`src/rtl/score_pkg.sv`:
```
// score_pkg
// Shared constants for the score timer slice.
//   ST_IDLE / ST_RUN / ST_OVER : encoding of the game state output
//   MAX_TIME_DEFAULT           : seconds saturation value (99:59)
package score_pkg;

  localparam logic [1:0] ST_IDLE = 2'd0;
  localparam logic [1:0] ST_RUN  = 2'd1;
  localparam logic [1:0] ST_OVER = 2'd2;

  localparam int unsigned MAX_TIME_DEFAULT = 5999;

endpackage

```
`src/rtl/tick_divider.sv`:
```
// tick_divider
// Free-running modulo-DIV counter that pulses tick_o for one cycle on its
// terminal count (DIV-1).
//   clk   : system clock
//   rst   : synchronous active-high reset
//   clr_i : synchronous clear back to count 0
//   en_i  : count enable; the tick is only produced while enabled
//   tick_o: one-cycle pulse on the terminal count
module tick_divider #(
  parameter int unsigned DIV = 2
) (
  input  logic clk,
  input  logic rst,
  input  logic clr_i,
  input  logic en_i,
  output logic tick_o
);

  localparam int W = (DIV > 1) ? $clog2(DIV) : 1;
  localparam logic [W-1:0] LAST = W'(DIV - 1);

  logic [W-1:0] cnt_q;
  logic [W-1:0] cnt_d;
  logic         atLast;

  // The terminal count doubles as the wrap condition, so a DIV=1 divider
  // simply ticks on every enabled cycle.
  always_comb begin
    atLast = (cnt_q == LAST);
    tick_o = en_i && atLast;
    cnt_d  = cnt_q;
    if (clr_i) begin
      cnt_d = '0;
    end else if (en_i) begin
      cnt_d = atLast ? '0 : cnt_q + 1'b1;
    end
  end

  // Counter register; reset and clear both return it to zero.
  always_ff @(posedge clk) begin
    if (rst) begin
      cnt_q <= '0;
    end else begin
      cnt_q <= cnt_d;
    end
  end

endmodule

```
`src/rtl/score_timer_ctrl.sv`:
```
// score_timer_ctrl
// Game-level controller for the MM:SS display path: sequences IDLE/RUN/OVER,
// counts seconds alive, keeps the best time, drives the display value,
// game-over blink blanking and the digit-refresh clock.
//   clk, rst   : system clock, synchronous active-high reset
//   start      : one-cycle pulse, begin a new game
//   alive      : level, player alive
//   show_best  : level, display best time (ignored in RUN)
//   disp_value : registered seconds value for the display
//   best       : best time so far in seconds
//   blank      : registered display blanking (2 Hz blink in OVER)
//   segclk     : registered square wave at SEG_HZ
//   state      : 0 IDLE, 1 RUN, 2 OVER
module score_timer_ctrl
  import score_pkg::*;
#(
  parameter int unsigned CLK_HZ   = 100_000_000,
  parameter int unsigned SEG_HZ   = 1000,
  parameter int unsigned MAX_TIME = MAX_TIME_DEFAULT
) (
  input  logic        clk,
  input  logic        rst,
  input  logic        start,
  input  logic        alive,
  input  logic        show_best,
  output logic [15:0] disp_value,
  output logic [15:0] best,
  output logic        blank,
  output logic        segclk,
  output logic [1:0]  state
);

  localparam int unsigned SEC_DIV   = (CLK_HZ > 0) ? CLK_HZ : 1;
  localparam int unsigned BLINK_DIV = (CLK_HZ / 4 > 0) ? CLK_HZ / 4 : 1;
  localparam int unsigned HALF_DIV  = (CLK_HZ / (2 * SEG_HZ) > 0) ? CLK_HZ / (2 * SEG_HZ) : 1;
  localparam logic [15:0] MAX16     = 16'(MAX_TIME);

  logic [1:0]  state_q, state_d;
  logic [15:0] timeAlive_q, timeAlive_d;
  logic [15:0] best_q, best_d;
  logic [15:0] dispValue_q, dispValue_d;
  logic        blank_q, blank_d;
  logic        segClk_q, segClk_d;

  logic secTick, blinkTick, segTick;
  logic inRun, inOver;

  assign inRun  = (state_q == ST_RUN);
  assign inOver = (state_q == ST_OVER);

  // The seconds prescaler is held clear outside RUN so every game starts a
  // full second away from its first increment.
  tick_divider #(.DIV(SEC_DIV)) uSecDiv (
    .clk    (clk),
    .rst    (rst),
    .clr_i  (!inRun),
    .en_i   (inRun),
    .tick_o (secTick)
  );

  // The blink prescaler is held clear outside OVER, giving a full-length
  // first unblanked half-period after each game ends.
  tick_divider #(.DIV(BLINK_DIV)) uBlinkDiv (
    .clk    (clk),
    .rst    (rst),
    .clr_i  (!inOver),
    .en_i   (inOver),
    .tick_o (blinkTick)
  );

  // Half-period divider for the refresh clock; runs regardless of state.
  tick_divider #(.DIV(HALF_DIV)) uSegDiv (
    .clk    (clk),
    .rst    (rst),
    .clr_i  (1'b0),
    .en_i   (1'b1),
    .tick_o (segTick)
  );

  // Game state machine, seconds count and best-time update. Losing a life
  // takes priority over a coincident seconds tick so the frozen time is the
  // one the player actually reached.
  always_comb begin
    state_d     = state_q;
    timeAlive_d = timeAlive_q;
    best_d      = best_q;
    blank_d     = blank_q;
    case (state_q)
      ST_IDLE: begin
        timeAlive_d = '0;
        blank_d     = 1'b0;
        if (start) begin
          state_d = ST_RUN;
        end
      end
      ST_RUN: begin
        blank_d = 1'b0;
        if (!alive) begin
          state_d = ST_OVER;
          best_d  = (timeAlive_q > best_q) ? timeAlive_q : best_q;
        end else if (secTick && (timeAlive_q < MAX16)) begin
          timeAlive_d = timeAlive_q + 16'd1;
        end
      end
      ST_OVER: begin
        if (start) begin
          state_d     = ST_RUN;
          timeAlive_d = '0;
          blank_d     = 1'b0;
        end else if (blinkTick) begin
          blank_d = !blank_q;
        end
      end
      default: begin
        state_d     = ST_IDLE;
        timeAlive_d = '0;
        blank_d     = 1'b0;
      end
    endcase
  end

  // Display selection works from the current registered values, so the
  // display lags the state and count by one cycle.
  always_comb begin
    dispValue_d = (!inRun && show_best) ? best_q : timeAlive_q;
    segClk_d    = segTick ? !segClk_q : segClk_q;
  end

  // All controller registers; reset wins over every other event.
  always_ff @(posedge clk) begin
    if (rst) begin
      state_q     <= ST_IDLE;
      timeAlive_q <= '0;
      best_q      <= '0;
      dispValue_q <= '0;
      blank_q     <= 1'b0;
      segClk_q    <= 1'b0;
    end else begin
      state_q     <= state_d;
      timeAlive_q <= timeAlive_d;
      best_q      <= best_d;
      dispValue_q <= dispValue_d;
      blank_q     <= blank_d;
      segClk_q    <= segClk_d;
    end
  end

  assign disp_value = dispValue_q;
  assign best       = best_q;
  assign blank      = blank_q;
  assign segclk     = segClk_q;
  assign state      = state_q;

endmodule

```
`config.mk`:
```
export PLATFORM = ihp-sg13g2
export DESIGN_NAME = score_timer_ctrl
export DESIGN_NICKNAME = d
export VERILOG_FILES = /design/src/rtl/score_pkg.sv /design/src/rtl/tick_divider.sv /design/src/rtl/score_timer_ctrl.sv
export SDC_FILE = /design/constraint.sdc
export NUM_CORES = 1
export LEC_CHECK = 0
export BUFFER_PORTS_ARGS = -buffer_cell sg13g2_buf_2
export CELL_PAD_IN_SITES_DETAIL_PLACEMENT = 0
export CELL_PAD_IN_SITES_GLOBAL_PLACEMENT = 1
export CORE_MARGIN = 17
export CORE_UTILIZATION = 35
export DETAILED_ROUTE_END_ITERATION = 8
export GPL_TIMING_DRIVEN = 0
export MAX_ROUTING_LAYER = Metal4
export PLACE_DENSITY = 0.68
export REMOVE_ABC_BUFFERS = 1
export SYNTH_ARGS = -nofsm -noshare
export SYNTH_HDL_FRONTEND = slang
export SYNTH_HIERARCHICAL = 1
export SYNTH_SLANG_ARGS = --single-unit
```
`constraint.sdc`:
```
create_clock -name clk -period 2.5 [get_ports clk]
set_input_delay 0.125 -clock clk [delete_from_list [all_inputs] [get_ports clk]]
set_output_delay 0.125 -clock clk [all_outputs]
set_load 0.05 [all_outputs]
```
==> Yosys cells after proc, flatten, opt, wreduce, memory -nomap -nowiden <==
Index checks and enable logic that the tools add are counted.
{ "totals": {"inputBits": 5, "word_cells": 52, "out_inout_bits": 36, "reg_bits": 120} }
{ "op_classes": {"eq_ne": 10, "addsub": 4, "order_cmp": 2, "n_mux": 8, "n_reduce_logical": 16, "bitwise_logic": 3} }
{ "ops": {"columns": ["op", "count"], "rows": [
  ["2-to-1 mux 16 bit", 4],
  ["adder 16 x 1 -> 16 bit, second input constant", 2],
  ["case mux 16 bit (2 select lines)", 1],
  ["adder 27 x 1 -> 27 bit, second input constant", 1],
  ["equality test 27 bit, second input constant", 1],
  ["adder 25 x 1 -> 25 bit, second input constant", 1],
  ["equality test 25 bit, second input constant", 1],
  ["equality test 16 bit, second input constant", 1],
  ["greater-than comparator 16 bit", 1],
  ["less-than comparator 16 x 13 -> 1 bit, second input constant", 1],
  ["OR reduction 3 bit", 3],
  ["!= test 2 bit, second input constant", 3],
  ["AND reduction 3 bit", 2],
  ["logical AND 1 bit", 4],
  ["2-to-1 mux 2 bit", 2],
  ["!= test 2 x 1 -> 1 bit, second input constant", 2],
  ["case mux 2 bit (2 select lines)", 1],
  ["OR reduction 2 bit", 2],
  ["logical NOT 1 bit", 3],
  ["NOT 1 bit", 3],
  ["equality test 2 x 1 -> 1 bit, second input constant", 1],
  ["equality test 2 bit, second input constant", 1],
  ["logical NOT 2 bit", 1],
  ["AND reduction 2 bit", 1]
]} }

==> Longest topological paths before layout <==
Gate-level depths: netlist (run 1).
{ "depth": {"ltp_word": 6, "depth_mapped": 11} }

==> By module <==
Netlist (run 1), hierarchy kept.
{ "modules_own_cells": {"columns": ["mod", "n_inst", "area_each_um2", "cells_each", "seq_area_each_um2"], "rows": [
  ["score_timer_ctrl", 1, 5287.1, 322, 2547.4],
  ["tick_divider at uSecDiv", 1, 2518.4, 141, 1322.7],
  ["tick_divider at uBlinkDiv", 1, 2380.5, 143, 1224.7],
  ["tick_divider at uSegDiv", 1, 1533.2, 89, 783.8]
]} }

==> Least setup slack after synthesis (run 1) <==
Ideal clock, no wire load.
{ "synth_timing": {"kind": "reg2reg", "startpoint": "register state_q[0], in the netlist state[0]", "endpoint": "register timeAlive_q[11]", "setup_time_ns": 0.126, "period_less_slack_ns": 2.056, "t_required_ns": 2.374, "arrival_time_ns": 1.930, "path_slack_ns": 0.444, "stages_incl_launch_ff": 12, "cell_sequence": "dfrbpq_1 -> nand2b_1 -> inv_1 -> nand4_1 -> or3_2 -> nor4_2 -> nand2_1 -> nor4_2 -> and2_1 -> buf_8 -> nand4_1 -> a21oi_1"} }
{ "synth_via": {"elab_chain_len": 5, "elab_cells_between_ends": 9, "classes_between": "eq/ne (5); mux (1); reduce/logical (3)"} }
{ "synth_rtl": {"columns": ["item", "line_no", "text"], "rows": [
  ["from (decl)", "score_timer_ctrl.sv:38", "logic [1:0] state_q, state_d;"],
  ["from (signal assigned)", "score_timer_ctrl.sv:139", "state_q <= state_d;"],
  ["equality test 2 x 1 -> 1 bit", "score_timer_ctrl.sv:48", "assign inRun = (state_q == ST_RUN);"],
  ["named net inRun", "score_timer_ctrl.sv:46", "logic inRun, inOver;"],
  ["logical AND 1 bit", "tick_divider.sv:30", "tick_o = en_i && atLast;"],
  ["named net secTick", "score_timer_ctrl.sv:45", "logic secTick, blinkTick, segTick;"],
  ["logical AND 1 bit", "score_timer_ctrl.sv:101", "end else if (secTick && (timeAlive_q < MAX16)) begin"],
  ["!= test 2 x 1 -> 1 bit (no source line)", null, null],
  ["AND reduction 3 bit (no source line)", null, null],
  ["to (signal assigned)", "score_timer_ctrl.sv:140", "timeAlive_q <= timeAlive_d;"],
  ["to (decl)", "score_timer_ctrl.sv:39", "logic [15:0] timeAlive_q, timeAlive_d;"]
]} }
The timed path passes the listed nets, and every way through them passes these cells.
A chain may end at the register's enable or synchronous reset.

==> Final worst setup path (run 1) <==
{ "layout_timing": {"startpoint": "register state_q[1], in the netlist state[1]", "endpoint": "register timeAlive_q[3]"} }
The elaborated chain is that of the path after synthesis.

==> results of run 1 <==
## cell usage in the layout, fill, tap and decap left out, types with 2 or more instances in the layout
cell type      synthesis  routed
buf_16                 1      16
nand3b_1               7       7
nand3_1               37      37
and4_1                 8       8
nor4_2                 4       4
nor2b_1               35      35
dlygate4sd3_1          0       2
a22oi_1                2       2
dfrbpq_1             120     120
a21oi_1               38      38
or3_2                  2       2
and2_1                13      13
nor2_1                96      96
or2_2                  2       2
nor3_1                11      11
nand4_1               26      26
nand2_1               55      55
and3_1                 7       7
o21ai_1               22      22
tiehi                  4     125
buf_1                 19      39
buf_2                  2      41
nand2b_1              20      20
a21o_1                 2       2
or4_1                  2       2
mux2_1                17      17
nor4_1                14      14
xor2_1                44      44
or2_1                  7       7
buf_8                  5      33
a221oi_1               7       7
inv_1                 22      30
xnor2_1               28      28
or3_1                  5       5
## final cells by class
type,instances,area [sq um]
Clock inverter,8,43.5
Fill cell,1992,17900
Tie cell,126,914
Sequential cell,120,5880
Inverter,22,120
Timing Repair Buffer,82,688
Clock buffer,49,1500
Multi-Input combinational cell,517,5310
## metal layers
metal,track usage [%],vias to the layer above,wire length [um]
Metal4,0,0,196
Metal3,9.01,42,8660
Metal5,-,-,0
Metal2,14.6,2119,11100
Metal1,-,2787,-
## metrics by stage
stage | instance area [sq um] | power, mW | std cells
after floorplan | 12200 | 2.67 | 785
after global placement | 12600 | 2.70 | 825
after detailed placement | 12900 | 2.71 | 862
after CTS | 14400 | 5.40 | 921
after global routing | 14500 | 5.52 | 924
final | 14500 | 5.36 | 924
## power breakdown
group / switching, mW / internal, mW
combinational: 0.0690 / 0.0190
clock: 0.760 / 1.90
sequential: 0.00182 / 2.61
## registers in the layout, summed over array words and instances, names as in the netlist
register,count
best,16
timeAlive_q,16
uBlinkDiv/cnt_q,25
uSecDiv/cnt_q,27
blank,1
disp_value,16
segclk,1
uSegDiv/cnt_q,16
state,2
## path summary, 6_finish.rpt
| path | startpoint | to | slack [ps] | depth (start not counted) |
|---|---|---|---|---|
| setup / recovery | state[1] | timeAlive_q[3] | 300 | 13 |
| hold / removal | show_best | disp_value[12] | 80 | 4 |
| setup reg to reg | state[1] | timeAlive_q[3] | 300 | 13 |
| hold reg to reg | best[15] | disp_value[15] | 300 | 2 |
## kinds of logic (layout without fill, tap and decap cells)
kind of cell / after synthesis / count (layout) / synth area share [%]
AOI/OAI and AO/OA: 72 / 72 / 6.04
xor gates and xnor gates: 72 / 72 / 8.92
buffers and inverters: 53 / 161 / 4.24
DFF: 120 / 120 / 50.2
muxes: 17 / 17 / 2.63
other: 5 / 126 / 0.310
and+or+nand+nor: 356 / 356 / 27.7
## timing repair
| action | in CTS | in global routing |
|---|---|---|
| setup endpoints to repair | 0 | 11 |
| setup buffers | 0 | 3 |
| endpoints found under the hold margin | 1 | 0 |
| hold buffers | 2 | 0 |
## critical path, stage by stage, from the launching register on
cell and delay [ps]:
dfrbpq_1 180, nand2b_1 130, buf_1 160, inv_1 170
nand4_1 210, or3_2 250, nor4_2 170, nand2_1 120
nor4_2 120, buf_2 140, buf_1 110, nand4_1 130
xor2_1 120, nor2_1 50
==> impl_metrics.yaml, run 1 <==
floorplan:
  core_sq_um: 32400
  die_x_um: 217
  n_tap_cell: 0
  io_pins: 41
  row_count: 47
  die_area_sq_um: 47100
  start_util_pct: 36.2
  die_y_um: 217
placement:
  dp_hpwl_mm: 14.5
  portBuffers: 40
  place_congestion: 0.577
  post-place-ws_ps: 98.9
global_routing:
  grt_remaining_overflow: 0
  track_usage_pct: 7.96
  grt_pass1_wl_mm: 32.0
  grt_pass1_vias: 5131
  antenna_found_initial: 0
  grt_max_degree: 17
worst_setup_path:
  critPathArrivalTime_ps: 2440
  start_kind: "flip-flop"
  worstPathRequired_ps: 2740
  path_max_fanout: 8
  endpoint_kind: "flip-flop"
  criticalPathCategory: "reg2reg"
power_and_ir_drop:
  leakage_nw: 1180
  ir_drop_mv: 4.53
  powerDensity_nw_per_um2: 371
yosys:
  synth_warnings: 6
  yosysSeqAreaShare_pct: 50.2
  synth.most_common_cell: "dfrbpq_1"
  postSynthCellCount: 695
  synth_common_cells: "dfrbpq_1 (120), nor2_1 (96), nand2_1 (55), xor2_1 (44), a21oi_1 (38)"
  ys_seq_elements: 120
  synth_top_area_share_pct: 50.2
  synth_top_area_cell: "dfrbpq_1"
  synth_ff_type: "dfrbpq_1"
  synth_cell_types: 41
  syn_area_sq_um: 11700
  syn_avg_cell_area_sq_um: 16.9
  synth_area_leaders: "dfrbpq_1 (50%), nor2_1 (5.9%), xor2_1 (5.4%)"
drt:
  routed_via_density: 5.35
  num_vias: 4948
  drtIter0Drc: 139
  wl_per_cell_um: 21.6
  drc: 0
  wl_mm: 19.9
  firstDrtPassIters: 4
  ant_nets: 0
timing:
  hold_ws_ps: 79.0
  drv_fanout: 1
  post-route-period-util_pct: 87.9
  max_freq_mhz: 455
  fin_skew_ps: 3.78
  fin_ws_ps: 301
  slew_headroom_pct: 85.1
  slew_violations: 0
  rsz0062_at_grt: "false"
  period_minus_slack_ps: 2200
  hold_viol_final: 0
  worst_pin_slew_ps: 373
  setup_viol: 0
  tns_ps: 0
hold_path:
  min-delay-path-class: "in2reg"
job:
  drv_cap: 0
clocking:
  cts_buffers: 49
  clkTransAtPathRegs_ps: 20
  cts_buffer_depth: 3
  cts_tree: "done"
  cts_resized: 0
  clk_latency_ps: 370
  cts.sinks: 120
  htree_levels: 5
  cts-root-buf: "buf_8"
final_layout:
  n_antenna_cell: 0
  drive_gt1_share_pct: 11.3
  area_delta_synth_final_pct: 23.3
  final_nets: 923
  final_util_pct: 44.6
status:
  status: "complete, but fails checks"
  failed_checks: "fanout limit"
Note: power is estimated with default switching activity, not from simulation.
==> inputs of run 2 (changes only) <==
--- a/config.mk
+++ b/config.mk
@@ -14,7 +14,6 @@
 export GPL_TIMING_DRIVEN = 0
 export MAX_ROUTING_LAYER = Metal4
 export PLACE_DENSITY = 0.68
-export REMOVE_ABC_BUFFERS = 1
 export SYNTH_ARGS = -nofsm -noshare
 export SYNTH_HDL_FRONTEND = slang
 export SYNTH_HIERARCHICAL = 1
==> constraint.sdc (replaced) <==
create_clock -name clk -period 2.6 [get_ports clk]
set_input_delay 0.13 -clock clk [delete_from_list [all_inputs] [get_ports clk]]
set_output_delay 0.13 -clock clk [all_outputs]
set_load 0.05 [all_outputs]
==> run 2 against run 1 <==
Effect of this change: the flow still finishes with violations (fanout limit); sequential power decreased by 4%; clock skew grew 2.4 ps; count of clock-buffer cells in the layout is the same; sequential share of layout area fell by 0.84 points; worst setup slack gained 97 ps; flip-flop and latch count stayed put; global-route usage increased by 0.42 points; via count is 4.1% higher; highest routed layer unchanged; critical path depth down 1; clock power is 4% lower.
==> impl_metrics.yaml, run 2 (synthesis results as in run 1) <==
status:
  status: "complete, but fails checks"
  failed_checks: "fanout limit"
timing:
  max_freq_mhz: 454
  hold_viol_final: 0
  fin_skew_ps: 6.15
  drv_fanout: 1
  setup_viol: 0
  slew_headroom_pct: 86.2
  rsz0062_at_grt: "false"
  post-route-period-util_pct: 84.7
  slew_violations: 0
  worst_pin_slew_ps: 345
  tns_ps: 0
  period_minus_slack_ps: 2200
drt:
  wl_per_cell_um: 21.7
  drtIter0Drc: 211
  ant_nets: 0
  drc: 0
  wl_mm: 20.5
  num_vias: 5150
  routed_via_density: 5.45
  firstDrtPassIters: 4
power_and_ir_drop:
  leakage_nw: 1170
  power.total_mw: 5.15
  powerDensity_nw_per_um2: 349
  ir_drop_mv: 3.84
clocking:
  clk_latency_ps: 370
  cts.sinks: 120
  cts_buffers: 49
  cts_buffer_depth: 3
  cts-root-buf: "buf_8"
  clkTransAtPathRegs_ps: 20
  cts_tree: "done"
  htree_levels: 5
worst_setup_path:
  rr_startpoint: "state[0]"
  worstPathRequired_ps: 2840
  crit_buf_inv: 3
  critPathTopFamily: "simple AND/OR/NAND/NOR gates"
  critPathMaxStageDelay_ps: 260
  criticalPathCategory: "reg2reg"
  path_max_fanout: 7
  start_kind: "flip-flop"
  critPathArrivalTime_ps: 2440
  slowest_stage: "or3_2"
  endpoint_kind: "flip-flop"
  crit_path_start: "state[0]"
  worstPathCellList: "nand2b_1 -> inv_1 -> nand4_1 -> or3_2 -> nor4_2 -> nand2_1 -> nor4_2 -> buf_2 -> buf_2 -> nand3_1 -> xor2_1 -> nor2_1"
final_layout:
  area_delta_synth_final_pct: 26.0
  n_antenna_cell: 0
  fillers: 1989
  final_common_cell: "tiehi"
  top_regs: "uSecDiv/cnt_q (27), uBlinkDiv/cnt_q (25)"
  multi_input_area_sq_um: 5310
  drive_gt1_share_pct: 12.4
  final-seq-area_sq_um: 5880
  final_nets: 944
  layout_common_cells: "tiehi (125), dfrbpq_1 (120), nor2_1 (96)"
  largest_reg_flops: 27
  final_util_pct: 45.6
  regMostFlops: "uSecDiv/cnt_q"
global_routing:
  grt_pass1_wl_mm: 33.7
  antenna_found_initial: 0
  grt_pass1_vias: 5430
  track_usage_pct: 8.38
  grt_remaining_overflow: 0
  grt_max_degree: 17
floorplan:
  start_util_pct: 36.2
  die_area_sq_um: 47100
  io_pins: 41
  n_tap_cell: 0
  die_y_um: 217
  row_count: 47
  core_sq_um: 32400
  die_x_um: 217
job:
  drv_cap: 0
placement:
  place_congestion: 0.576
  dp_hpwl_mm: 15.1
  portBuffers: 40
hold_path:
  hold_start: "start"
  min-delay-path-class: "in2reg"
## run 2: cell types whose count changed in the layout (fill, tap and decap cells not counted)
cell and delta:
buf_2 +3, buf_16 +1, buf_4 +4, buf_1 +8, buf_8 +5
## run 2: per-layer routing
layer	track usage (%)	vias up	wire (um)
Metal1	-	2834	-
Metal2	14.9	2248	11100
Metal3	9.78	68	9150
Metal4	0	0	249
Metal5	-	-	0
## run 2: what timing repair did
action	CTS	global route
setup buffers	0	5
gates resized for setup	0	0
hold buffers	2	0
setup endpoints to repair	0	5
endpoints found under the hold margin	1	0
## run 2: cell type report
| cell class | count | area share, % |
|---|---|---|
| flip-flops and latches | 120 | 39.8 |
| multi-input cells | 517 | 36.0 |
| clock buffers | 49 | 10.2 |
| tie cells | 126 | 6.19 |
| repair buffers | 72 | 4.18 |
| plain buffers | 31 | 2.56 |
| inverters | 22 | 0.811 |
| clock inverters | 8 | 0.295 |
## run 2: through the flow
| stage | hold WS, ps | worst slack (ps) | instances | cell area (sq um) |
|---|---|---|---|---|
| final | 45.6 | 398 | 945 | 14800 |
| after global routing | 28.7 | 195 | 945 | 14800 |
| after CTS | 28.2 | 161 | 940 | 14700 |
| after detailed placement | 309 | 180 | 881 | 13100 |
| after global placement | 308 | 179 | 856 | 13000 |
| after floorplan | 244 | 544 | 816 | 12600 |
## run 2: worst paths after layout
check / endpoint / cells past startpoint / slack [ps]
worst max-delay path: timeAlive_q[2] / 12 / 400
worst max register to register: timeAlive_q[2] / 12 / 400
worst min register to register: uBlinkDiv/cnt_q[20] / 2 / 320
worst min-delay path: blank / 3 / 50
## run 2: worst register-to-register path, delay by kind of cell (launching register included)
family        cells  stage delay (ps)
buf+inv           3              460
flops             1              220
simple gates      8             1270
xor+xnor          1              120
## run 2: power breakdown
| group | internal (mW) | switching (mW) |
|---|---|---|
| clock | 1.83 | 0.725 |
| combinational | 0.0210 | 0.0666 |
| sequential | 2.51 | 0.00236 |
| total | 4.36 | 0.794 |
==> inputs of run 3 (changes only) <==
--- a/config.mk
+++ b/config.mk
@@ -5,6 +5,7 @@
 export SDC_FILE = /design/constraint.sdc
 export NUM_CORES = 1
 export LEC_CHECK = 0
+export ABC_AREA = 1
 export BUFFER_PORTS_ARGS = -buffer_cell sg13g2_buf_2
 export CELL_PAD_IN_SITES_DETAIL_PLACEMENT = 0
 export CELL_PAD_IN_SITES_GLOBAL_PLACEMENT = 1
@@ -13,7 +14,7 @@
 export DETAILED_ROUTE_END_ITERATION = 8
 export GPL_TIMING_DRIVEN = 0
 export MAX_ROUTING_LAYER = Metal4
-export PLACE_DENSITY = 0.68
+export PLACE_DENSITY = 0.7
 export SYNTH_ARGS = -nofsm -noshare
 export SYNTH_HDL_FRONTEND = slang
 export SYNTH_HIERARCHICAL = 1
==> constraint.sdc (replaced) <==
create_clock -name clk -period 2.2 [get_ports clk]
set_input_delay 0.11 -clock clk [delete_from_list [all_inputs] [get_ports clk]]
set_output_delay 0.11 -clock clk [all_outputs]
set_load 0.05 [all_outputs]
==> run 3 against run 2 <==
Effect of this change: the run still ends with fanout limit unresolved; via count increased by 8.2%; largest cell class unchanged; critical path depth increased by 7; wire length increased by 4.5%.
==> impl_metrics.yaml, run 3 <==
yosys:
  syn_area_sq_um: 11800
  synth_area_leaders: "dfrbpq_1 (50%), nand2_1 (7.7%), nor2_1 (7.7%)"
  synth_top_area_cell: "dfrbpq_1"
  synth_top_area_share_pct: 50.0
  synth_ff_type: "dfrbpq_1"
  synth_cell_types: 32
  synth_warnings: 6
  ys_seq_elements: 120
  synth_common_cells: "nand2_1 (125), nor2_1 (125), dfrbpq_1 (120), inv_1 (89), nor3_1 (69)"
  postSynthCellCount: 819
  syn_avg_cell_area_sq_um: 14.3
  yosysSeqAreaShare_pct: 50.0
worst_setup_path:
  start_kind: "flip-flop"
  critPathMaxStageDelay_ps: 190
  endpoint_kind: "flip-flop"
  critPathArrivalTime_ps: 2170
  crit_buf_inv: 8
  rr_startpoint: "state[0]"
  critPathMostFrequentCell: "nand2_1"
  r2r-end: "timeAlive_q[7]"
  slowest_stage: "dfrbpq_1"
  worstPathCellList: "inv_1 -> nor2_2 -> buf_8 -> buf_2 -> inv_2 -> nor2_2 -> inv_1 -> nor2b_2 -> nand2_1 -> inv_2 -> nand2_1 -> nor3_2 -> nand2_1 -> nand2_2 -> nand2_2 -> buf_8 -> buf_2 -> nand2_1 -> a21oi_1"
  path_max_fanout: 8
  timing.reg2reg.setup_slack_ps: 270
  worstPathRequired_ps: 2440
  criticalPathCategory: "reg2reg"
  r2r_cells: 19
  critPathTopFamily: "simple AND/OR/NAND/NOR gates"
placement:
  dp_hpwl_mm: 16.3
  portBuffers: 40
  place_congestion: 0.606
global_routing:
  use_metal3_pct: 10.3
  grt_busiest_layer: "Metal2"
  antenna_found_initial: 0
  grt_pass1_wl_mm: 34.9
  use_metal2_pct: 15.2
  grt_pass1_vias: 5910
  grt_remaining_overflow: 0
  track_usage_pct: 8.67
  use_metal4_pct: 0.0835
  grt_max_degree: 17
power_and_ir_drop:
  leakage_nw: 1170
  ir_drop_mv: 10.1
  power.total_mw: 7.26
  powerDensity_nw_per_um2: 491
floorplan:
  io_pins: 41
  die_x_um: 217
  core_sq_um: 32500
  row_count: 47
  die_y_um: 217
  die_area_sq_um: 47200
  start_util_pct: 36.2
  n_tap_cell: 0
final_layout:
  final_util_pct: 45.5
  largest_reg_flops: 27
  layout_common_cells: "nand2_1 (125), tiehi (125), nor2_1 (124)"
  final_nets: 1064
  area_delta_synth_final_pct: 25.8
  drive_gt1_share_pct: 17.1
  regMostFlops: "uSecDiv/cnt_q"
  multi_input_area_sq_um: 5050
  top_regs: "uSecDiv/cnt_q (27), uBlinkDiv/cnt_q (25)"
  n_antenna_cell: 0
  final-seq-area_sq_um: 5880
  fillers: 2017
job:
  drv_cap: 0
drt:
  firstDrtPassIters: 4
  wl_per_cell_um: 20.1
  ant_nets: 0
  drtIter0Drc: 229
  routed_via_density: 5.23
  num_vias: 5574
  wl_mm: 21.4
  drc: 0
clocking:
  cts-root-buf: "buf_8"
  clkTransAtPathRegs_ps: 30
  htree_levels: 5
  cts_buffer_depth: 3
  cts_tree: "done"
  cts.sinks: 120
  clk_latency_ps: 370
  cts_buffers: 49
timing:
  worst_pin_slew_ps: 357
  rsz0062_at_grt: "false"
  period_minus_slack_ps: 1930
  fin_skew_ps: 10.0
  slew_headroom_pct: 85.7
  slew_violations: 0
  post-route-period-util_pct: 87.9
  hold_viol_final: 0
  max_freq_mhz: 517
  setup_viol: 0
  drv_fanout: 1
hold_path:
  whs_path_depth: 4
  min_to: "disp_value[0]"
  hold_start: "show_best"
  min-delay-path-class: "in2reg"
status:
  status: "complete, but fails checks"
  failed_checks: "fanout limit"
[run 3: final cells by class]
type,instances,area share [%]
repair buffers,68,4.05
flip-flops and latches,120,39.7
multi-input cells,576,34.2
tie cells,126,6.18
inverters,99,3.88
clock inverters,8,0.294
plain buffers,19,1.50
clock buffers,49,10.2
[run 3: cell families (layout without fill, tap and decap cells)]
family,after synthesis,after routing,synth area share (%)
XOR/XNOR,3,3,0.371
other,5,126,0.309
buffers and inverters,118,243,6.75
AO/OA/AOI/OAI,93,93,7.26
AND/OR/NAND/NOR,480,480,35.3
flip-flops,120,120,50.0
[run 3: stage by stage]
stage	setup TNS [ps]	area, sq um	hold slack [ps]	std cells	setup slack [ps]
2_1_floorplan	0	12600	170	940	438
3_3_place_gp	0	13000	275	980	159
3_5_place_dp	-1750	13100	276	1001	-222
4_1_cts	0	14800	101	1062	79.5
5_1_grt	0	14800	128	1065	12.1
6_report	0	14800	102	1065	266
[run 3: repair_timing]
item                                    4_1_cts  5_1_grt
pin swaps                                     1        0
setup buffers                                 1        3
resized for setup                             3        3
hold endpoints to repair                      5        0
endpoints found under the setup margin       15        8
hold buffers                                  3        0
[run 3: how the worst max path moves through the flow]
stage | depth (start not counted) | start | to
floorplan | 17 | state[0] | timeAlive_q[7]
global placement | 16 | state[0] | timeAlive_q[2]
global route | 19 | state[0] | timeAlive_q[7]
finish | 19 | state[0] | timeAlive_q[7]
CTS | 19 | state[0] | timeAlive_q[2]
detailed placement | 19 | state[0] | timeAlive_q[6]
[run 3: tightest hold or removal path, stage by stage]
cell	delay, ps
buf_2	60
nand2_1	110
o21ai_1	80
a21oi_1	40
[run 3: metal layers]
| metal | wire length (um) | vias to the layer above |
|---|---|---|
| Metal1 | - | 3112 |
| Metal2 | 11700 | 2407 |
| Metal3 | 9360 | 55 |
| Metal4 | 355 | 0 |
| Metal5 | 0 | - |
[run 3: power breakdown]
| part | total [mW] | switching (mW) | internal (mW) |
|---|---|---|---|
| clock network | 3.02 | 0.858 | 2.16 |
| logic | 1.12 | 0.670 | 0.449 |
| registers | 3.12 | 0.0496 | 3.07 |
